<file path="src/rtl/vga_pkg.sv">
// Shared constants for the VGA framebuffer path: FSM encodings, 640x480@60 timing
// and the default scanline fetch length in 32-pixel words.
package vga_pkg;

    localparam logic [1:0] ST_IDLE  = 2'd0;
    localparam logic [1:0] ST_FETCH = 2'd1;
    localparam logic [1:0] ST_DRAIN = 2'd2;

    localparam int unsigned H_VISIBLE = 640;
    localparam int unsigned H_FRONT   = 16;
    localparam int unsigned H_SYNC    = 96;
    localparam int unsigned H_BACK    = 48;
    localparam int unsigned H_TOTAL   = 800;

    localparam int unsigned V_VISIBLE = 480;
    localparam int unsigned V_FRONT   = 10;
    localparam int unsigned V_SYNC    = 2;
    localparam int unsigned V_BACK    = 33;
    localparam int unsigned V_TOTAL   = 525;

    localparam int unsigned WORDS_PER_LINE_DEF = H_VISIBLE / 32;

endpackage

</file>
<file path="src/rtl/vga_line_addr_gen.sv">
// Scanline fetch address generator: holds the line base address and word index,
// and produces the RAM read address and the last-word flag.
module vga_line_addr_gen #(
    parameter int unsigned AW             = 15,
    parameter int unsigned WORDS_PER_LINE = 20,
    parameter int unsigned LBW            = 5
) (
    input  logic           clk_25,
    input  logic           rst_n,
    input  logic           load,
    input  logic [9:0]     line,
    input  logic           advance,
    output logic [AW-1:0]  mem_addr,
    output logic [LBW-1:0] word_idx,
    output logic           last_word
);

    logic [AW-1:0]  line_base_q, line_base_d;
    logic [LBW-1:0] word_idx_q,  word_idx_d;

    // A restart wins over an advance issued in the same cycle.
    always_comb begin
        line_base_d = line_base_q;
        word_idx_d  = word_idx_q;
        if (load) begin
            line_base_d = AW'({22'd0, line} * WORDS_PER_LINE);
            word_idx_d  = '0;
        end else if (advance) begin
            word_idx_d  = word_idx_q + LBW'(1);
        end
    end

    always_ff @(posedge clk_25 or negedge rst_n) begin
        if (!rst_n) begin
            line_base_q <= '0;
            word_idx_q  <= '0;
        end else begin
            line_base_q <= line_base_d;
            word_idx_q  <= word_idx_d;
        end
    end

    assign mem_addr  = line_base_q + AW'(word_idx_q);
    assign word_idx  = word_idx_q;
    assign last_word = (word_idx_q == LBW'(WORDS_PER_LINE - 1));

endmodule

</file>
<file path="src/rtl/vga_fb_arbiter.sv">
// Framebuffer RAM arbiter: scanline prefetch has priority over a valid/ready pixel
// writer, with a burst guard that hands a waiting writer one slot every MAX_BURST reads.
import vga_pkg::*;

module vga_fb_arbiter #(
    parameter int unsigned AW             = 15,
    parameter int unsigned DW             = 32,
    parameter int unsigned WORDS_PER_LINE = WORDS_PER_LINE_DEF,
    parameter int unsigned LINES          = 480,
    parameter int unsigned MAX_BURST      = 4,
    parameter int unsigned LBW            = 5
) (
    input  logic           clk_25,
    input  logic           rst_n,
    input  logic           fetch_start,
    input  logic [9:0]     fetch_line,
    input  logic           wr_valid,
    output logic           wr_ready,
    input  logic [AW-1:0]  wr_addr,
    input  logic [DW-1:0]  wr_data,
    output logic           mem_en,
    output logic           mem_we,
    output logic [AW-1:0]  mem_addr,
    output logic [DW-1:0]  mem_wdata,
    input  logic [DW-1:0]  mem_rdata,
    output logic           lb_we,
    output logic [LBW-1:0] lb_addr,
    output logic [DW-1:0]  lb_wdata,
    output logic           fetch_busy,
    output logic           fetch_overrun
);

    localparam int unsigned    BCW       = 8;
    localparam logic [BCW-1:0] BURST_LIM = BCW'(MAX_BURST);

    logic [1:0]     state_q,     state_d;
    logic [BCW-1:0] burst_cnt_q, burst_cnt_d;
    logic           rd_pend_q,   rd_pend_d;
    logic [LBW-1:0] rd_idx_q,    rd_idx_d;
    logic           overrun_q,   overrun_d;

    logic           start_ok;
    logic           burst_hit;
    logic           wr_grant;
    logic           fetch_grant;
    logic           last_word;
    logic [AW-1:0]  fetch_addr;
    logic [LBW-1:0] word_idx;

    assign start_ok    = fetch_start && ({22'd0, fetch_line} < LINES);
    assign burst_hit   = (MAX_BURST != 0) && (burst_cnt_q == BURST_LIM) && wr_valid;
    // Grants are gated by rst_n so the RAM sees no access while reset is held.
    assign wr_ready    = rst_n && ((state_q != ST_FETCH) || burst_hit);
    assign wr_grant    = wr_ready && wr_valid;
    assign fetch_grant = rst_n && (state_q == ST_FETCH) && !wr_ready;

    assign mem_en        = wr_grant || fetch_grant;
    assign mem_we        = wr_grant;
    assign mem_addr      = wr_grant ? wr_addr : fetch_addr;
    assign mem_wdata     = wr_data;
    assign lb_we         = rd_pend_q;
    assign lb_addr       = rd_idx_q;
    assign lb_wdata      = mem_rdata;
    assign fetch_busy    = (state_q != ST_IDLE);
    assign fetch_overrun = overrun_q;

    vga_line_addr_gen #(
        .AW             (AW),
        .WORDS_PER_LINE (WORDS_PER_LINE),
        .LBW            (LBW)
    ) u_addr_gen (
        .clk_25    (clk_25),
        .rst_n     (rst_n),
        .load      (start_ok),
        .line      (fetch_line),
        .advance   (fetch_grant),
        .mem_addr  (fetch_addr),
        .word_idx  (word_idx),
        .last_word (last_word)
    );

    always_comb begin
        state_d = state_q;
        case (state_q)
            ST_IDLE:  if (start_ok) state_d = ST_FETCH;
            ST_FETCH: begin
                if (start_ok)                      state_d = ST_FETCH;
                else if (fetch_grant && last_word) state_d = ST_DRAIN;
            end
            ST_DRAIN: state_d = start_ok ? ST_FETCH : ST_IDLE;
            default:  state_d = ST_IDLE;
        endcase

        overrun_d = start_ok && (state_q != ST_IDLE);

        burst_cnt_d = burst_cnt_q;
        if (!wr_valid || wr_grant)
            burst_cnt_d = '0;
        else if (fetch_grant && (burst_cnt_q != '1))
            burst_cnt_d = burst_cnt_q + BCW'(1);

        rd_pend_d = fetch_grant;
        rd_idx_d  = fetch_grant ? word_idx : rd_idx_q;
    end

    always_ff @(posedge clk_25 or negedge rst_n) begin
        if (!rst_n) begin
            state_q     <= ST_IDLE;
            burst_cnt_q <= '0;
            rd_pend_q   <= 1'b0;
            rd_idx_q    <= '0;
            overrun_q   <= 1'b0;
        end else begin
            state_q     <= state_d;
            burst_cnt_q <= burst_cnt_d;
            rd_pend_q   <= rd_pend_d;
            rd_idx_q    <= rd_idx_d;
            overrun_q   <= overrun_d;
        end
    end

endmodule
</file>
<file path="config.mk">
export PLATFORM = ihp-sg13g2
export DESIGN_NAME = vga_fb_arbiter
export DESIGN_NICKNAME = d
export VERILOG_FILES = /design/src/rtl/vga_pkg.sv /design/src/rtl/vga_line_addr_gen.sv /design/src/rtl/vga_fb_arbiter.sv
export SDC_FILE = /design/constraint.sdc
export NUM_CORES = 1
export LEC_CHECK = 0
export BUFFER_PORTS_ARGS = -buffer_cell sg13g2_buf_2
export CAP_MARGIN = 10
export CORE_AREA = 22 22 117 166
export DETAILED_ROUTE_END_ITERATION = 10
export DIE_AREA = 0 0 139 188
export GPL_TIMING_DRIVEN = 1
export PLACE_DENSITY = 0.7
export SYNTH_ARGS = -nofsm -noshare
export SYNTH_HDL_FRONTEND = slang
export SYNTH_SLANG_ARGS = --single-unit
</file>
<file path="constraint.sdc">
create_clock -name clk_25 -period 2.54 [get_ports clk_25]
set_input_delay 0.254 -clock clk_25 [delete_from_list [all_inputs] [get_ports clk_25]]
set_output_delay 0.254 -clock clk_25 [all_outputs]
set_load 0.03 [all_outputs]
</file>
<file path="ihp-sg13g2_excerpts/config.mk">
# Excerpt of ihp-sg13g2/config.mk
# A value set with ?= is a default, which the design's own settings replace.
export DONT_USE_CELLS += \
sg13g2_lgcp_1 \
sg13g2_sighold \
sg13g2_slgcp_1 \
sg13g2_dfrbp_2
export IO_PLACER_V ?= Metal2
export IO_PLACER_H ?= Metal3
export CORE_MARGIN ?= 17.5
export PLACE_DENSITY ?= 0.65
export MIN_ROUTING_LAYER    ?= Metal2
export MAX_ROUTING_LAYER    ?= Metal5
</file>
<file path="ihp-sg13g2_excerpts/tech.lef">
# Excerpt of ihp-sg13g2/lef/sg13g2_tech.lef
LAYER Metal2
  TYPE ROUTING ;
  DIRECTION VERTICAL ;
  PITCH 0.48 ;
  WIDTH 0.20 ;
END Metal2
LAYER Metal3
  TYPE ROUTING ;
  DIRECTION HORIZONTAL ;
  PITCH 0.42 ;
  WIDTH 0.20 ;
END Metal3
LAYER Metal4
  TYPE ROUTING ;
  DIRECTION VERTICAL ;
  PITCH 0.48 ;
  WIDTH 0.20 ;
END Metal4
LAYER Metal5
  TYPE ROUTING ;
  DIRECTION HORIZONTAL ;
  PITCH 0.42 ;
  WIDTH 0.20 ;
END Metal5
# Excerpt of ihp-sg13g2/lef/sg13g2_stdcell.lef
SITE CoreSite
  CLASS CORE ;
  SIZE 0.48 BY 3.78 ;
END CoreSite
</file>
<file path="ihp-sg13g2_excerpts/setRC.tcl">
# Excerpt of ihp-sg13g2/setRC.tcl
# Resistance in kohm and capacitance in pF, per um of wire. Final timing uses extracted values instead.
set_layer_rc -layer Metal2 -resistance 2.53519E-03 -capacitance 1.69121E-04
set_layer_rc -layer Metal3 -resistance 1.54329E-03 -capacitance 1.82832E-04
set_layer_rc -layer Metal4 -resistance 6.31424E-04 -capacitance 1.66454E-04
set_layer_rc -layer Metal5 -resistance 6.84051E-04 -capacitance 8.57431E-05
set_wire_rc -signal -resistance 2.07259E-03 -capacitance 1.73072E-04
set_wire_rc -clock -resistance 2.48603E-03 -capacitance 1.44812E-04
</file>
<file path="ihp-sg13g2_excerpts/cells.lib">
/* Parts of the Liberty data used for synthesis and timing (excerpt, values as in the source). It
   holds, for a selection of cell families, the type with the most total area after synthesis of the
   first run. It also covers part of the worst setup path after layout of the first run. Some of
   that path's arcs have their delay table, with only the index points near the path's slews and
   loads. Of an arc's conditions, only those that set its delay on the path are kept. The other
   tables are samples, cut to their first index points. Other cells, attributes and tables are
   omitted. */
/* ihp-sg13g2/lib/sg13g2_stdcell_typ_1p20V_25C.lib */
library (sg13g2_stdcell_typ_1p20V_25C) {
  delay_model : table_lookup;
  capacitive_load_unit (1,pf);
  leakage_power_unit : "1pW";
  time_unit : "1ns";
  voltage_unit : "1V";
  input_threshold_pct_fall : 50;
  input_threshold_pct_rise : 50;
  nom_temperature : 25;
  nom_voltage : 1.2;
  output_threshold_pct_fall : 50;
  output_threshold_pct_rise : 50;
  slew_lower_threshold_pct_fall : 20;
  slew_lower_threshold_pct_rise : 20;
  slew_upper_threshold_pct_fall : 80;
  slew_upper_threshold_pct_rise : 80;
  operating_conditions (sg13g2_stdcell_typ_1p20V_25C) {
    process : 1;
    temperature : 25;
    voltage : 1.2;
  }
  lu_table_template (TIMING_DELAY_7x7ds1) {
    variable_1 : input_net_transition;
    variable_2 : total_output_net_capacitance;
  }
  power_lut_template (passive_POWER_7x1ds1) {
    variable_1 : input_transition_time;
  }
  cell (sg13g2_and3_1) {
    area : 12.7008;
    pin (X) {
      direction : "output";
      function : "(A*B*C)";
      timing () {
        related_pin : "C";
        timing_sense : positive_unate;
        timing_type : combinational;
        cell_rise (TIMING_DELAY_7x7ds1) {
          index_1 ("0.0186, 0.0966, 0.174");
          index_2 ("0.001, 0.0234");
          values ( \
            "0.102966, 0.178324", \
            "0.132, 0.208011", \
            "0.152779, 0.230248" \
          );
        }
      }
    }
    pin (A) {
      direction : "input";
      capacitance : 0.00253572;
      rise_capacitance : 0.0025286;
      fall_capacitance : 0.00254283;
    }
    pin (B) {
      direction : "input";
      capacitance : 0.00251441;
      rise_capacitance : 0.00255653;
      fall_capacitance : 0.00247229;
    }
    pin (C) {
      direction : "input";
      capacitance : 0.00252248;
      rise_capacitance : 0.00257661;
      fall_capacitance : 0.00246835;
    }
  }
  cell (sg13g2_buf_1) {
    area : 7.2576;
    cell_leakage_power : 110.317;
    pin (X) {
      direction : "output";
      function : "A";
      timing () {
        related_pin : "A";
        timing_sense : positive_unate;
        timing_type : combinational;
        cell_rise (TIMING_DELAY_7x7ds1) {
          index_1 ("0.0186, 0.0966, 0.174");
          index_2 ("0.0234, 0.039, 0.0648");
          values ( \
            "0.115315, 0.158891, 0.230819", \
            "0.149228, 0.192875, 0.26469", \
            "0.170779, 0.214343, 0.286279" \
          );
        }
      }
    }
    pin (A) {
      direction : "input";
      capacitance : 0.00226339;
      rise_capacitance : 0.00229273;
      fall_capacitance : 0.00223405;
    }
  }
  cell (sg13g2_dfrbpq_1) {
    area : 48.9888;
    cell_leakage_power : 510.516;
    pin (Q) {
      direction : "output";
      function : "IQ";
      timing () {
        related_pin : "CLK";
        timing_sense : non_unate;
        timing_type : rising_edge;
        cell_fall (TIMING_DELAY_7x7ds1) {
          index_1 ("0.0186, 0.0966");
          index_2 ("0.001, 0.0234, 0.039");
          values ( \
            "0.154285, 0.209118, 0.243731", \
            "0.191894, 0.246853, 0.281603" \
          );
        }
      }
    }
    pin (CLK) {
      direction : "input";
      capacitance : 0.00276968;
      rise_capacitance : 0.00296935;
      fall_capacitance : 0.00253673;
      internal_power () {
        rise_power (passive_POWER_7x1ds1) {
          index_1 ("0.0186, 0.0966, 0.174");
          values ( \
            "0.0110468, 0.0106605, 0.0106869" \
          );
        }
      }
    }
    pin (D) {
      direction : "input";
      capacitance : 0.00141962;
      rise_capacitance : 0.00140953;
      fall_capacitance : 0.00142972;
    }
    pin (RESET_B) {
      direction : "input";
      capacitance : 0.00508666;
      rise_capacitance : 0.00509659;
      fall_capacitance : 0.00507838;
    }
    ff (IQ,IQN) {
      clear : "RESET_B'";
      clocked_on : "CLK";
      next_state : "D";
    }
  }
  cell (sg13g2_nand4_1) {
    area : 10.8864;
    pin (Y) {
      direction : "output";
      function : "!(A*B*C*D)";
      timing () {
        related_pin : "C";
        timing_sense : negative_unate;
        timing_type : combinational;
        cell_fall (TIMING_DELAY_7x7ds1) {
          index_1 ("0.0966, 0.174");
          index_2 ("0.001, 0.0234");
          values ( \
            "0.10484, 0.287102", \
            "0.122763, 0.31317" \
          );
        }
      }
    }
    pin (A) {
      direction : "input";
      capacitance : 0.00287103;
      rise_capacitance : 0.00290247;
      fall_capacitance : 0.00283958;
    }
    pin (B) {
      direction : "input";
      capacitance : 0.00301034;
      rise_capacitance : 0.00310698;
      fall_capacitance : 0.00291369;
    }
    pin (C) {
      direction : "input";
      capacitance : 0.00302907;
      rise_capacitance : 0.00313842;
      fall_capacitance : 0.00291972;
    }
    pin (D) {
      direction : "input";
      capacitance : 0.00299934;
      rise_capacitance : 0.00312127;
      fall_capacitance : 0.00287742;
    }
  }
  cell (sg13g2_o21ai_1) {
    area : 9.072;
    pin (Y) {
      direction : "output";
      function : "!((A1+A2)*B1)";
      timing () {
        related_pin : "B1";
        timing_sense : negative_unate;
        timing_type : combinational;
        when : "(!A1 * A2)";
        cell_rise (TIMING_DELAY_7x7ds1) {
          index_1 ("0.0186, 0.0966");
          index_2 ("0.001, 0.0234");
          values ( \
            "0.0262113, 0.103863", \
            "0.049992, 0.147256" \
          );
        }
      }
    }
    pin (A1) {
      direction : "input";
      capacitance : 0.00337155;
      rise_capacitance : 0.00346418;
      fall_capacitance : 0.00327892;
    }
    pin (A2) {
      direction : "input";
      capacitance : 0.0033406;
      rise_capacitance : 0.00352754;
      fall_capacitance : 0.00315366;
    }
    pin (B1) {
      direction : "input";
      capacitance : 0.00320963;
      rise_capacitance : 0.00329962;
      fall_capacitance : 0.00311964;
    }
  }
  cell (sg13g2_xnor2_1) {
    area : 14.5152;
    cell_leakage_power : 194.767;
    pin (Y) {
      direction : "output";
      function : "!(A^B)";
    }
    pin (A) {
      direction : "input";
      capacitance : 0.00562179;
      rise_capacitance : 0.00565498;
      fall_capacitance : 0.0055886;
    }
    pin (B) {
      direction : "input";
      capacitance : 0.00508831;
      rise_capacitance : 0.00510961;
      fall_capacitance : 0.00506701;
    }
  }
}
</file>
# Word level (Yosys, flattened, before mapping)
# Index checks and enable logic that the tools add are counted.
# W data, S select, Z words.
# totals
regBits	35
out_inout_bits	90
input_bits	93
# op_classes
n_mul	1
muxes	10
addsub	3
n_eq_ne	8
n_reduce_logical	19
magnitude_cmp	1
# op_table
operator	n
$mux W8	2
$add A15 B5 Y15	1
$mux W15	1
$mul A10 B3 Y13 const B	1
$lt A10 B9 Y1 const B	1
$mux W5	2
$logic_and A1 B1 Y1	9
$add A8 B1 Y8 const B	1
$eq A8 B3 Y1 const B	1
$ne A8 B8 Y1 const B	1
$mux W2	3
$pmux W2 S3	1
$reduce_bool A2 Y1	3
$add A5 B1 Y5 const B	1
$eq A5 B5 Y1 const B	1
$logic_or A1 B1 Y1	3
$ne A3 B2 Y1 const B	1
$eq A2 B1 Y1 const B	1
$eq A2 B2 Y1 const B	1
$logic_not A1 Y1	2
$logic_not A2 Y1	1
$ne A2 B1 Y1 const B	1
$ne A2 B2 Y1 const B	1
$reduce_and A2 Y1	1
$mux W1	1

# Longest topological paths before layout
# Gate-level depths: netlist of the first run.
# logic_depth
word_depth	10
mapped_depth	8

# By module
# From an unflattened synthesis of the first run, not the netlist that was laid out.
# unflattened
cells_unflattened	354
hier_area_um2	5069.1
# by_module_without_submodules
mod	cells_per_inst	n_inst	seq_area_each_um2	area_per_inst_um2
vga_line_addr_gen	199	1	881.8	2797.5
vga_fb_arbiter	155	1	832.8	2271.6

# Worst setup path after synthesis of the first run
# OpenSTA, ideal clock, no wires.
# synth_path
path_type	register to output
startpoint	reg u_addr_gen.word_idx_q[2] (netlist: u_addr_gen.word_idx[2])
endpoint	out mem_addr[14]
path_stages_with_launch	7
slack_ns	1.118
path_buffers	0
arrival_ns	1.168
required_ns	2.286
cell_sequence	dfrbpq_1 and2_1 a221oi_1 nor3_2 nand4_1 xor2_1 o21ai_1
# synth_via
elab_chain_cells	2
# synth_rtl
element	line_no	source
from (decl)	vga_line_addr_gen.sv:19	logic [LBW-1:0] word_idx_q, word_idx_d;
from (signal assigned)	vga_line_addr_gen.sv:39	word_idx_q <= word_idx_d;
$add A15 B5 Y15	vga_line_addr_gen.sv:43	assign mem_addr = line_base_q + AW'(word_idx_q);
$mux W15	vga_fb_arbiter.sv:59	assign mem_addr = wr_grant ? wr_addr : fetch_addr;
to (decl)	vga_fb_arbiter.sv:23	output logic [AW-1:0] mem_addr,
# No other way between the ends.

# Worst setup path in the final report of the first run
# layout_path
startpoint	reg burst_cnt_q[4]
endpoint	out mem_addr[8]
# layout_via
elab_chain_cells	6
# layout_rtl
element	line_no	source
from (decl)	vga_fb_arbiter.sv:37	logic [BCW-1:0] burst_cnt_q, burst_cnt_d;
from (signal assigned)	vga_fb_arbiter.sv:115	burst_cnt_q <= burst_cnt_d;
$eq A8 B3 Y1	vga_fb_arbiter.sv:51	assign burst_hit = (MAX_BURST != 0) && (burst_cnt_q == BURST_LIM) && wr_valid;
$logic_and A1 B1 Y1	vga_fb_arbiter.sv:51	
$logic_or A1 B1 Y1	vga_fb_arbiter.sv:53	assign wr_ready = rst_n && ((state_q != ST_FETCH) || burst_hit);
$logic_and A1 B1 Y1	vga_fb_arbiter.sv:53	
$logic_and A1 B1 Y1	vga_fb_arbiter.sv:54	assign wr_grant = wr_ready && wr_valid;
$mux W15	vga_fb_arbiter.sv:59	
# No other way between the ends.

# The excerpt's cells in the synthesized netlist of the first run
# synth_cell_usage
cell_type	n	area_um2
dfrbpq_1	35	1714.6
buf_1	70	508.0
xnor2_1	27	391.9
o21ai_1	40	362.9
nand4_1	7	76.2
and3_1	4	50.8
other types (28)	215	2120.9
all cells	398	5225.3

# Slew, load and delay along the final worst setup path of the first run
# With extracted wires. A load is pins plus wire; the timer also models wire resistance, so a delay can differ from the table's value at that load.
# layout_path_start
path_type	register to output
launch_clk_at_ns	0.1690
# layout_arcs
cell_type	arc	edge_in_out	input_wire_delay_ns	in_slew_ns	load_cap_pF	arc_delay_ns
dfrbpq_1	CLK to Q	rise to fall	0.0000	0.0250	0.0200	0.2036
nor4_2	A to Y	fall to rise	0.0003	0.0690	0.0054	0.1541
nand4_1	C to Y	rise to fall	0.0001	0.1105	0.0087	0.1711
nand3_1	C to Y	fall to rise	0.0001	0.1326	0.0114	0.1101
and3_1	C to X	rise to rise	0.0001	0.0823	0.0140	0.1707
buf_1	A to X	rise to rise	0.0000	0.0727	0.0292	0.1550
buf_1	A to X	rise to rise	0.0003	0.1251	0.0321	0.1813
nand2_1	B to Y	rise to fall	0.0004	0.1369	0.0058	0.0919
o21ai_1	B1 to Y	fall to rise	0.0000	0.0564	0.0054	0.0549
buf_2	A to X	rise to rise	0.0001	0.0945	0.0335	0.1427
# layout_path_end
arrival_ns	1.6063
required_ns	2.2860
slack_ns	0.6797

==> results of run 1 <==
## synthesized netlist by cell type
master / count
sg13g2_buf_8: 6
sg13g2_and3_1: 4
sg13g2_nor2_2: 1
sg13g2_a21o_1: 3
sg13g2_or3_1: 2
sg13g2_and2_1: 9
sg13g2_a22oi_1: 4
sg13g2_buf_16: 1
sg13g2_nand2_1: 46
sg13g2_dfrbpq_1: 35
sg13g2_nor3_1: 9
sg13g2_nand3_1: 17
sg13g2_mux2_2: 2
sg13g2_nor2b_2: 2
sg13g2_nor2b_1: 5
sg13g2_buf_1: 70
sg13g2_nor3_2: 2
sg13g2_nor4_1: 2
sg13g2_mux2_1: 7
sg13g2_and4_1: 1
sg13g2_nand4_1: 7
sg13g2_buf_4: 3
sg13g2_inv_1: 13
sg13g2_xnor2_1: 27
sg13g2_nand2b_1: 8
sg13g2_or2_1: 8
sg13g2_or4_1: 1
sg13g2_buf_2: 6
sg13g2_nor4_2: 1
sg13g2_a221oi_1: 2
sg13g2_a21oi_1: 12
sg13g2_o21ai_1: 40
sg13g2_xor2_1: 9
sg13g2_nor2_1: 33
## registers in the layout (all words and copies together), names as in the netlist
signal                  cells
u_addr_gen.word_idx         5
state_q                     2
lb_addr                     5
fetch_overrun               1
burst_cnt_q                 8
lb_we                       1
u_addr_gen.line_base_q     13
## metal layers
metal	routed length [µm]	global-route usage, %	vias to the layer above
Metal1	-	-	1299
Metal5	0	0	-
Metal2	5510	13.7	1096
Metal4	168	0.282	0
Metal3	4010	7.18	54
## through the flow
step | util (%) | power, W | hold slack [ps]
4_1_cts | 40.5 | 0.00174 | 284
2_1_floorplan | - | 0.00125 | 265
6_report | 40.5 | 0.00172 | 281
3_3_place_gp | 38.6 | 0.00131 | 273
5_1_grt | 40.5 | 0.00180 | 285
3_5_place_dp | 38.6 | 0.00132 | 276
## cell type report
type / instances / area (µm²) / share of cell area (%)
clock buffers: 9 / 212 / 3.97
repair buffers: 80 / 679 / 12.7
multi-input cells: 264 / 2650 / 49.5
inverters: 13 / 70.8 / 1.32
clock inverters: 5 / 27.2 / 0.509
flip-flops and latches: 35 / 1710 / 32.0
## kinds of logic (layout without fill, tap and decap cells)
group / Yosys count / in the layout / share of synthesized area (%)
simple gates: 158 / 158 / 26.3
flops: 35 / 35 / 32.8
mux: 9 / 9 / 3.19
compound gates: 61 / 61 / 11.1
buf+inv: 99 / 107 / 16.5
xor+xnor: 36 / 36 / 10.0
## final timing paths
kind	startpoint	to	depth (start not counted)	slack, ps
hold / removal	lb_addr[1]	lb_addr[1]	2	280
hold reg to reg	lb_addr[1]	lb_addr[1]	2	280
min in group asynchronous	rst_n	lb_addr[1]	1	290
setup / recovery	burst_cnt_q[4]	mem_addr[8]	9	680
setup reg to reg	burst_cnt_q[4]	u_addr_gen.word_idx[1]	8	1180
max in group asynchronous	rst_n	burst_cnt_q[7]	3	1740
## worst max-delay path, stage by stage, from the launching register on
cell             delay [ps]
sg13g2_dfrbpq_1         200
sg13g2_nor4_2           150
sg13g2_nand4_1          170
sg13g2_nand3_1          110
sg13g2_and3_1           170
sg13g2_buf_1            150
sg13g2_buf_1            180
sg13g2_nand2_1           90
sg13g2_o21ai_1           50
sg13g2_buf_2            140
## power breakdown
part           internal, W  total, W  switching (W)
sequential        0.000850  0.000900      0.0000503
combinational     0.000165  0.000406       0.000240
clock             0.000265  0.000416       0.000150
## layout by cell type (no fill, tap or decap), drive strengths merged, types with 9 or more instances in the layout
| cell | instances |
|---|---|
| a21oi | 12 |
| inv | 18 |
| nand3 | 17 |
| and2 | 9 |
| nand2 | 46 |
| nor2 | 34 |
| dfrbpq | 35 |
| buf | 89 |
| nor3 | 11 |
| mux2 | 9 |
| xnor2 | 27 |
| xor2 | 9 |
| o21ai | 40 |
==> run_summary.xml, run 1 <==
<?xml version="1.0" encoding="UTF-8"?>
<metrics>
  <group name="status">
    <metric name="run_status" unit="">finished, final reports clean</metric>
  </group>
  <group name="timing">
    <metric name="slew_of_the_pin_with_the_lowest_slew_margin" unit="ps">270</metric>
    <metric name="final_slew_viol_count" unit="">0</metric>
    <metric name="hold_viol" unit="">0</metric>
    <metric name="maxSlewHeadroom" unit="%">89.2</metric>
    <metric name="tns" unit="ps">0</metric>
    <metric name="layout_min_cycle_time" unit="ps">1860</metric>
    <metric name="setup_viol" unit="">0</metric>
    <metric name="post-route-period-util" unit="%">73.2</metric>
    <metric name="setup_repair_after_global_routing_missed_its_margin" unit="">false</metric>
    <metric name="worst_clock_skew" unit="ps">1.95</metric>
    <metric name="fanout_violations" unit="">0</metric>
    <metric name="setup_slack" unit="ps">680</metric>
    <metric name="max_clock_freq" unit="MHz">538</metric>
  </group>
  <group name="placement">
    <metric name="place_ws" unit="ps">808</metric>
    <metric name="dp_cells" unit="">392</metric>
    <metric name="place_congestion" unit="">0.541</metric>
    <metric name="placed_cell_area" unit="µm²">5110</metric>
    <metric name="detailedPlacementHpwl" unit="µm">8030</metric>
    <metric name="placement.io_buffers" unit="">54</metric>
  </group>
  <group name="layout">
    <metric name="finish.instance_area" unit="µm²">5350</metric>
    <metric name="final_net_count" unit="">496</metric>
    <metric name="layout-drive-gt1-share" unit="%">17.5</metric>
    <metric name="fin_cells" unit="">406</metric>
    <metric name="antennaDiodeCount" unit="">0</metric>
    <metric name="fillers" unit="">861</metric>
    <metric name="syn2layout_area_growth" unit="%">2.40</metric>
  </group>
  <group name="critical_path">
    <metric name="worstPathRequired" unit="ps">2290</metric>
    <metric name="worst-path-max-fanout" unit="">8</metric>
    <metric name="startpoint_type" unit="">register</metric>
    <metric name="worstSetupEndpointType" unit="">primary output</metric>
    <metric name="crit_type" unit="">reg2out</metric>
    <metric name="critical_path_at" unit="ps">1610</metric>
  </group>
  <group name="route">
    <metric name="drt_initial_violations" unit="">103</metric>
    <metric name="viasPerCell" unit="">6.03</metric>
    <metric name="final_ant_viol_nets" unit="">0</metric>
    <metric name="routed_wirelength" unit="µm">9690</metric>
    <metric name="route.detailed.drc" unit="">0</metric>
    <metric name="wire_per_inst" unit="µm">23.9</metric>
    <metric name="drt-pass1-iter-count" unit="">4</metric>
    <metric name="via_count" unit="">2449</metric>
  </group>
  <group name="synthesis">
    <metric name="synth_sequential_area_ratio" unit="%">32.8</metric>
    <metric name="synth_largest_area_cell" unit="">sg13g2_dfrbpq_1</metric>
    <metric name="post_synth_inst_count" unit="">398</metric>
    <metric name="mappedNetlistArea" unit="µm²">5230</metric>
    <metric name="ys_seq_elements" unit="">35</metric>
    <metric name="synth.area.top_cells" unit="">sg13g2_dfrbpq_1 (33%), sg13g2_buf_1 (9.7%), sg13g2_xnor2_1 (7.5%)</metric>
    <metric name="synthesis.area_per_instance" unit="µm²">13.1</metric>
    <metric name="synth_largest_type_area_fraction" unit="%">32.8</metric>
    <metric name="yosysUniqueCellTypes" unit="">34</metric>
    <metric name="ys_warn_count" unit="">1</metric>
    <metric name="postSynthNetCount" unit="">491</metric>
  </group>
  <group name="floorplanning">
    <metric name="initial_utilization" unit="%">39.5</metric>
    <metric name="floorplan.die.height" unit="µm">188</metric>
    <metric name="fp.dieW" unit="µm">139</metric>
    <metric name="ios" unit="">183</metric>
    <metric name="design.core.area" unit="µm²">13200</metric>
    <metric name="floorplan.tapcells" unit="">0</metric>
    <metric name="placement_rows" unit="">37</metric>
    <metric name="dieArea" unit="µm²">26100</metric>
  </group>
  <group name="pwr">
    <metric name="pwr_density_cell" unit="nW/µm²">322</metric>
    <metric name="max-vdd-ir-drop" unit="mV">5.58</metric>
    <metric name="total_leakage_power" unit="nW">512</metric>
  </group>
  <group name="grt">
    <metric name="number_of_global_route_vias_before_repair" unit="">2385</metric>
    <metric name="total_track_usage" unit="%">5.09</metric>
    <metric name="grt_first_pass_wirelength" unit="µm">15100</metric>
    <metric name="grt_remaining_overflow" unit="">0</metric>
    <metric name="grt_antenna_before_repair" unit="">0</metric>
    <metric name="largest_net_degree_at_the_start_of_global_routing" unit="">9</metric>
  </group>
  <group name="cts">
    <metric name="htree_levels" unit="">3</metric>
    <metric name="setup_bufs_post_cts" unit="">0</metric>
    <metric name="post_cts.resized_instances" unit="">0</metric>
    <metric name="tritoncts_clock_tree" unit="">built</metric>
    <metric name="cts.path.max_buffers" unit="">2</metric>
    <metric name="clkTransAtPathRegs" unit="ps">30</metric>
    <metric name="cts.sinks" unit="">35</metric>
    <metric name="cts-root-buf" unit="">sg13g2_buf_8</metric>
    <metric name="cts.hold.buffers_added" unit="">0</metric>
    <metric name="insertion_delay" unit="ps">170</metric>
    <metric name="cts_made_buffers" unit="">9</metric>
  </group>
  <group name="run">
    <metric name="maxCapViolations" unit="">0</metric>
  </group>
  <group name="min_path">
    <metric name="worstHoldPathType" unit="">reg2reg</metric>
  </group>
</metrics>
Note: power is estimated with default switching activity, not from simulation.
==> inputs of run 2 (changes only) <==
PLACE_DENSITY = 0.73   (was 0.7)
clock period = 1.57 ns   (was 2.54 ns; I/O delays follow)
==> run_summary.xml, run 2 (synthesis results as in run 1) <==
<?xml version="1.0" encoding="UTF-8"?>
<metrics>
  <group name="floorplanning">
    <metric name="placement_rows" unit="">37</metric>
    <metric name="initial_utilization" unit="%">39.5</metric>
    <metric name="fp.dieW" unit="µm">139</metric>
    <metric name="dieArea" unit="µm²">26100</metric>
    <metric name="ios" unit="">183</metric>
    <metric name="design.core.area" unit="µm²">13200</metric>
    <metric name="floorplan.tapcells" unit="">0</metric>
    <metric name="floorplan.die.height" unit="µm">188</metric>
  </group>
  <group name="pwr">
    <metric name="switchingPower" unit="W">0.000732</metric>
    <metric name="clock_power_share" unit="%">23.7</metric>
    <metric name="power.share.switching" unit="%">25.8</metric>
    <metric name="total_leakage_power" unit="nW">501</metric>
    <metric name="pwr_density_cell" unit="nW/µm²">502</metric>
    <metric name="comb_power_share" unit="%">25.2</metric>
    <metric name="finalPower" unit="W">0.00284</metric>
    <metric name="cell_internal_pwr" unit="W">0.00211</metric>
    <metric name="max-vdd-ir-drop" unit="mV">3.07</metric>
    <metric name="power.share.sequential" unit="%">51.1</metric>
  </group>
  <group name="layout">
    <metric name="final_net_count" unit="">517</metric>
    <metric name="fin_cells" unit="">427</metric>
    <metric name="fillers" unit="">835</metric>
    <metric name="layout-drive-gt1-share" unit="%">22.7</metric>
    <metric name="flip_flop_count_of_the_largest_register_all_copies_and_words_added" unit="">13</metric>
    <metric name="largest-register" unit="">u_addr_gen.line_base_q</metric>
    <metric name="antennaDiodeCount" unit="">0</metric>
    <metric name="mostFrequentLayoutCells" unit="">sg13g2_buf_2 (53), sg13g2_o21ai_1 (40), sg13g2_nand2_1 (40), sg13g2_buf_1 (39), sg13g2_nor2_1 (33)</metric>
    <metric name="layout_commonest_cell" unit="">sg13g2_buf_2</metric>
    <metric name="reg_top3" unit="">u_addr_gen.line_base_q (13), burst_cnt_q (8)</metric>
    <metric name="syn2layout_area_growth" unit="%">8.19</metric>
  </group>
  <group name="cts">
    <metric name="htree_levels" unit="">3</metric>
    <metric name="cts_made_buffers" unit="">9</metric>
    <metric name="tritoncts_clock_tree" unit="">built</metric>
    <metric name="clkTransAtPathRegs" unit="ps">30</metric>
    <metric name="insertion_delay" unit="ps">170</metric>
    <metric name="cts.hold.buffers_added" unit="">0</metric>
    <metric name="cts-root-buf" unit="">sg13g2_buf_8</metric>
    <metric name="cts.path.max_buffers" unit="">2</metric>
    <metric name="cts.sinks" unit="">35</metric>
  </group>
  <group name="timing">
    <metric name="fanout_violations" unit="">0</metric>
    <metric name="layout_min_cycle_time" unit="ps">1530</metric>
    <metric name="post-route-period-util" unit="%">97.7</metric>
    <metric name="slew_of_the_pin_with_the_lowest_slew_margin" unit="ps">279</metric>
    <metric name="max_clock_freq" unit="MHz">652</metric>
    <metric name="final_slew_viol_count" unit="">0</metric>
    <metric name="maxSlewHeadroom" unit="%">88.9</metric>
    <metric name="worst_clock_skew" unit="ps">3.06</metric>
    <metric name="setup_repair_after_global_routing_missed_its_margin" unit="">true</metric>
    <metric name="hold_viol" unit="">0</metric>
    <metric name="setup_viol" unit="">0</metric>
  </group>
  <group name="grt">
    <metric name="grt_first_pass_wirelength" unit="µm">14900</metric>
    <metric name="number_of_global_route_vias_before_repair" unit="">2426</metric>
    <metric name="grt_antenna_before_repair" unit="">0</metric>
    <metric name="grt_remaining_overflow" unit="">0</metric>
    <metric name="largest_net_degree_at_the_start_of_global_routing" unit="">9</metric>
    <metric name="total_track_usage" unit="%">5.01</metric>
  </group>
  <group name="placement">
    <metric name="dp_cells" unit="">399</metric>
    <metric name="placement.io_buffers" unit="">54</metric>
    <metric name="place_congestion" unit="">0.545</metric>
    <metric name="detailedPlacementHpwl" unit="µm">7840</metric>
  </group>
  <group name="critical_path">
    <metric name="worstSetupEndpointType" unit="">primary output</metric>
    <metric name="worst-path-max-fanout" unit="">7</metric>
    <metric name="worstPathRequired" unit="ps">1410</metric>
    <metric name="worst-r2r-cell-count" unit="">8</metric>
    <metric name="critical_path_at" unit="ps">1380</metric>
    <metric name="startpoint_type" unit="">register</metric>
    <metric name="crit_type" unit="">reg2out</metric>
  </group>
  <group name="route">
    <metric name="routed_wirelength" unit="µm">9810</metric>
    <metric name="drt-pass1-iter-count" unit="">4</metric>
    <metric name="drt_initial_violations" unit="">149</metric>
    <metric name="final_ant_viol_nets" unit="">0</metric>
    <metric name="wire_per_inst" unit="µm">23.0</metric>
    <metric name="route.detailed.drc" unit="">0</metric>
    <metric name="viasPerCell" unit="">6.00</metric>
    <metric name="via_count" unit="">2561</metric>
  </group>
  <group name="run">
    <metric name="maxCapViolations" unit="">0</metric>
  </group>
  <group name="min_path">
    <metric name="worstHoldPathType" unit="">in2async</metric>
  </group>
  <group name="status">
    <metric name="run_status" unit="">finished, final reports clean</metric>
  </group>
</metrics>
==> run 2: cell types whose count changed in the layout (fill, tap and decap cells not counted), moves of 4 or more <==
cell,before,now
sg13g2_buf_8,9,14
sg13g2_dfrbpq_2,0,10
sg13g2_buf_4,0,4
sg13g2_nand2_1,46,40
sg13g2_dfrbpq_1,35,25
sg13g2_buf_1,26,39
sg13g2_nand2_2,0,6
==> run 2: worst paths after layout <==
check	slack (ps)	start	end
max	40	burst_cnt_q[7]	mem_addr[5]
min	210	rst_n	lb_addr[2]
max in group asynchronous	800	rst_n	burst_cnt_q[0]
max reg2reg	270	burst_cnt_q[7]	u_addr_gen.word_idx[3]
min in group clk_25	220	fetch_line[0]	u_addr_gen.line_base_q[2]
min reg2reg	280	u_addr_gen.line_base_q[14]	u_addr_gen.line_base_q[14]
==> run 2: repair_timing <==
| action | in CTS | in global routing |
|---|---|---|
| pin swaps | 4 | 13 |
| setup buffers | 2 | 12 |
| endpoints found under the setup margin | 15 | 15 |
| resized for setup | 4 | 28 |
| hold endpoints to repair | 0 | 0 |
==> run 2: critical path, cell delays in order (launching register included) <==
cell	delay, ps
sg13g2_dfrbpq_2	190
sg13g2_nor4_2	140
sg13g2_nand4_1	170
sg13g2_nand3_1	100
sg13g2_and3_2	180
sg13g2_buf_8	100
sg13g2_buf_1	80
sg13g2_nor3_2	50
sg13g2_a21o_1	110
sg13g2_buf_4	90
==> run 2: final cells by class <==
cell class	count	area [µm²]	area share [%]
clock buffers	9	212	3.75
clock inverters	5	27.2	0.481
inverters	13	70.8	1.25
multi-input cells	264	2670	47.2
flip-flops and latches	35	1730	30.6
repair buffers	101	940	16.6
==> run 2: metal layers <==
metal | GRT usage [%] | wire, µm | up-vias | share of wire (%)
Metal3 | 6.63 | 3860 | 87 | 39
Metal1 | - | - | 1338 | -
Metal4 | 0.512 | 448 | 0 | 4.6
Metal5 | 0 | 0 | - | 0
Metal2 | 13.8 | 5500 | 1136 | 56
==> run 2: per-stage QoR <==
step	util, %	worst slack, ps	area (µm²)	hold slack, ps	TNS, ps
6_report	42.7	35.5	5650	207	0
5_1_grt	42.7	-41.2	5650	198	-339
4_1_cts	41.2	4.30	5440	199	0
3_5_place_dp	39.2	108	5180	281	0
3_3_place_gp	39.2	166	5180	274	0
2_1_floorplan	-	245	5230	254	0
==> run 2: power by group through the flow <==
stage | Combinational (W) | Clock, W | Sequential [W]
6_report | 0.000715 | 0.000674 | 0.00145
5_1_grt | 0.000780 | 0.000721 | 0.00146
4_1_cts | 0.000689 | 0.000687 | 0.00145
3_5_place_dp | 0.000686 | 0 | 0.00146
3_3_place_gp | 0.000676 | 0 | 0.00145
2_1_floorplan | 0.000544 | 0 | 0.00147
==> inputs of run 3 (changes only) <==
ABC_AREA = 1   (was default)
CORE_AREA = 22 22 109 154   (was 22 22 117 166)
DIE_AREA = 0 0 131 176   (was 0 0 139 188)
PLACE_DENSITY = 0.78   (was 0.73)
==> run_summary.xml, run 3 <==
<?xml version="1.0" encoding="UTF-8"?>
<metrics>
  <group name="timing">
    <metric name="hold_viol" unit="">0</metric>
    <metric name="worst_clock_skew" unit="ps">6.93</metric>
    <metric name="post-route-period-util" unit="%">113</metric>
    <metric name="final_slew_viol_count" unit="">0</metric>
    <metric name="layout_min_cycle_time" unit="ps">1770</metric>
    <metric name="setup_viol" unit="">6</metric>
    <metric name="setup_slack" unit="ps">-204</metric>
    <metric name="fanout_violations" unit="">0</metric>
    <metric name="hold_ws" unit="ps">136</metric>
    <metric name="maxSlewHeadroom" unit="%">88.9</metric>
    <metric name="slew_of_the_pin_with_the_lowest_slew_margin" unit="ps">279</metric>
    <metric name="setup_repair_after_global_routing_missed_its_margin" unit="">true</metric>
    <metric name="max_clock_freq" unit="MHz">564</metric>
  </group>
  <group name="critical_path">
    <metric name="worstPathRequired" unit="ps">1410</metric>
    <metric name="worstSetupEndpointType" unit="">primary output</metric>
    <metric name="cp_cell_sequence" unit="">nand2_2, o21ai_1, nand2_1, nand2_2, nand3_1, nor3_2, nand3_1, nor3_2, nand2_1, nand2_1, nand3_1, nand2_2, buf_8</metric>
    <metric name="startpoint_type" unit="">register</metric>
    <metric name="critical_path_at" unit="ps">1620</metric>
    <metric name="crit_type" unit="">reg2out</metric>
    <metric name="crit_path_top_delay_cell" unit="">sg13g2_dfrbpq_2</metric>
    <metric name="largest_incremental_delay_on_the_critical_path" unit="ps">190</metric>
    <metric name="worst-path-max-fanout" unit="">4</metric>
  </group>
  <group name="floorplanning">
    <metric name="fp.dieW" unit="µm">131</metric>
    <metric name="floorplan.die.height" unit="µm">176</metric>
    <metric name="placement_rows" unit="">34</metric>
    <metric name="dieArea" unit="µm²">23100</metric>
    <metric name="initial_utilization" unit="%">39.9</metric>
    <metric name="design.core.area" unit="µm²">11200</metric>
    <metric name="ios" unit="">183</metric>
    <metric name="floorplan.tapcells" unit="">0</metric>
  </group>
  <group name="route">
    <metric name="drt-pass1-iter-count" unit="">4</metric>
    <metric name="via_count" unit="">2259</metric>
    <metric name="viasPerCell" unit="">5.50</metric>
    <metric name="drt_initial_violations" unit="">87</metric>
    <metric name="wire_per_inst" unit="µm">21.1</metric>
    <metric name="final_ant_viol_nets" unit="">0</metric>
    <metric name="routed_wirelength" unit="µm">8680</metric>
    <metric name="route.detailed.drc" unit="">0</metric>
  </group>
  <group name="layout">
    <metric name="fillers" unit="">697</metric>
    <metric name="final-seq-area" unit="µm²">1720</metric>
    <metric name="antennaDiodeCount" unit="">0</metric>
    <metric name="largest-register" unit="">u_addr_gen.line_base_q</metric>
    <metric name="multi_input_area" unit="µm²">2040</metric>
    <metric name="final_net_count" unit="">501</metric>
    <metric name="syn2layout_area_growth" unit="%">14.8</metric>
    <metric name="layout_commonest_cell" unit="">sg13g2_buf_2</metric>
    <metric name="layout-drive-gt1-share" unit="%">23.6</metric>
    <metric name="reg_top3" unit="">u_addr_gen.line_base_q (13), burst_cnt_q (8)</metric>
    <metric name="mostFrequentLayoutCells" unit="">sg13g2_buf_2 (54), sg13g2_inv_1 (49), sg13g2_nand2_1 (45), sg13g2_nor2_1 (38), sg13g2_buf_1 (38)</metric>
    <metric name="flip_flop_count_of_the_largest_register_all_copies_and_words_added" unit="">13</metric>
  </group>
  <group name="synthesis">
    <metric name="synthesis.area_per_instance" unit="µm²">12.1</metric>
    <metric name="ys_warn_count" unit="">1</metric>
    <metric name="postSynthNetCount" unit="">461</metric>
    <metric name="ys_top_cells_by_count" unit="">sg13g2_buf_1 (69), sg13g2_nand2_1 (56), sg13g2_inv_1 (46)</metric>
    <metric name="synth.most_common_cell" unit="">sg13g2_buf_1</metric>
    <metric name="synth_largest_area_cell" unit="">sg13g2_dfrbpq_1</metric>
    <metric name="synth_largest_type_area_fraction" unit="%">38.5</metric>
    <metric name="mappedNetlistArea" unit="µm²">4460</metric>
    <metric name="postSynth.topFlopCell" unit="">sg13g2_dfrbpq_1</metric>
    <metric name="synth_sequential_area_ratio" unit="%">38.5</metric>
    <metric name="yosysUniqueCellTypes" unit="">25</metric>
    <metric name="synth.area.top_cells" unit="">sg13g2_dfrbpq_1 (38%), sg13g2_buf_1 (11%), sg13g2_nand2_1 (9.1%)</metric>
    <metric name="post_synth_inst_count" unit="">368</metric>
    <metric name="ys_seq_elements" unit="">35</metric>
  </group>
  <group name="placement">
    <metric name="placement.io_buffers" unit="">54</metric>
    <metric name="place_ws" unit="ps">32.9</metric>
    <metric name="detailedPlacementHpwl" unit="µm">7010</metric>
    <metric name="place_congestion" unit="">0.538</metric>
  </group>
  <group name="grt">
    <metric name="largest_net_degree_at_the_start_of_global_routing" unit="">9</metric>
    <metric name="total_track_usage" unit="%">5.16</metric>
    <metric name="grt_remaining_overflow" unit="">0</metric>
    <metric name="number_of_global_route_vias_before_repair" unit="">2213</metric>
    <metric name="grt_first_pass_wirelength" unit="µm">13400</metric>
    <metric name="grt_antenna_before_repair" unit="">0</metric>
  </group>
  <group name="cts">
    <metric name="tritoncts_clock_tree" unit="">built</metric>
    <metric name="cts-root-buf" unit="">sg13g2_buf_4</metric>
    <metric name="cts.hold.buffers_added" unit="">0</metric>
    <metric name="clkTransAtPathRegs" unit="ps">40</metric>
    <metric name="cts.path.max_buffers" unit="">2</metric>
    <metric name="htree_levels" unit="">3</metric>
    <metric name="cts.sinks" unit="">35</metric>
    <metric name="insertion_delay" unit="ps">230</metric>
    <metric name="cts_made_buffers" unit="">9</metric>
  </group>
  <group name="status">
    <metric name="violations" unit="">setup timing</metric>
    <metric name="run_status" unit="">complete, but fails checks</metric>
  </group>
  <group name="min_path">
    <metric name="worstHoldPathType" unit="">in2reg</metric>
  </group>
  <group name="pwr">
    <metric name="total_leakage_power" unit="nW">405</metric>
    <metric name="max-vdd-ir-drop" unit="mV">4.04</metric>
    <metric name="pwr_density_cell" unit="nW/µm²">522</metric>
  </group>
  <group name="run">
    <metric name="maxCapViolations" unit="">0</metric>
  </group>
</metrics>
==> run 3: cell types whose count changed in the layout (fill, tap and decap cells not counted), sizes merged, moves of 8 or more <==
cell and change:
inv +34, o21ai -14, nand2 +12, xnor2 -11, and2 -9, or2 -8
==> run 3: cells by family (layout without fill, tap and decap cells) <==
logic type	Yosys count	after routing	synth area share (%)
XOR/XNOR	20	20	6.51
AND/OR/NAND/NOR	146	146	26.7
flip-flops	35	35	38.5
multiplexers	3	3	1.22
buffers and inverters	117	160	17.2
AO/OA/AOI/OAI	47	47	9.93
==> run 3: metal layers <==
metal,GRT usage [%],vias up,routed length (µm)
Metal2,13.4,997,4960
Metal3,7.35,60,3380
Metal4,0.753,2,329
Metal5,0,-,7
Metal1,-,1200,-
==> run 3: timing repair <==
item / 4_1_cts / 5_1_grt
setup buffers: 19 / 12
gates resized for setup: 17 / 21
pin swaps: 8 / 14
endpoints found under the setup margin: 12 / 16
==> run 3: worst paths after layout <==
path,start,end,slack [ps],cells past startpoint
hold reg to reg,u_addr_gen.line_base_q[14],u_addr_gen.line_base_q[14],290,2
hold / removal,fetch_line[0],u_addr_gen.line_base_q[2],140,3
max in group asynchronous,rst_n,lb_addr[0],740,4
setup / recovery,u_addr_gen.word_idx[2],mem_addr[14],-200,13
min in group asynchronous,rst_n,burst_cnt_q[5],190,1
setup reg to reg,state_q[0],u_addr_gen.word_idx[4],160,12
==> run 3: metrics by stage <==
| stage | std cells | setup TNS, ps | instance area (µm²) | total power (W) | utilization (%) |
|---|---|---|---|---|---|
| global placement | 377 | 0 | 4650 | 0.00218 | 41.6 |
| floorplan | 368 | 0 | 4460 | 0.00204 | - |
| finish | 411 | -835 | 5120 | 0.00267 | 45.8 |
| global route | 411 | -1980 | 5120 | 0.00282 | 45.8 |
| detailed placement | 377 | 0 | 4650 | 0.00220 | 41.6 |
| CTS | 406 | -959 | 4980 | 0.00265 | 44.6 |
==> run 3: report_power, final <==
part / switching, W / total, W / internal [W]
clock network: 0.000216 / 0.000435 / 0.000219
registers: 0.0000554 / 0.00145 / 0.00140
logic: 0.000470 / 0.000787 / 0.000318
==> run 3: cell type report <==
cell class	instances	area share [%]
inverters	47	5.18
clock inverters	5	0.532
flip-flops and latches	35	33.7
multi-input cells	216	39.8
clock buffers	9	2.55
repair buffers	99	18.3
==> run 3: worst max-delay path: cells and delay by family (launching register included) <==
kind            cells  cell delay (ps)
flops               1              190
compound gates      1              130
simple gates       11             1000
buf+inv             1               80
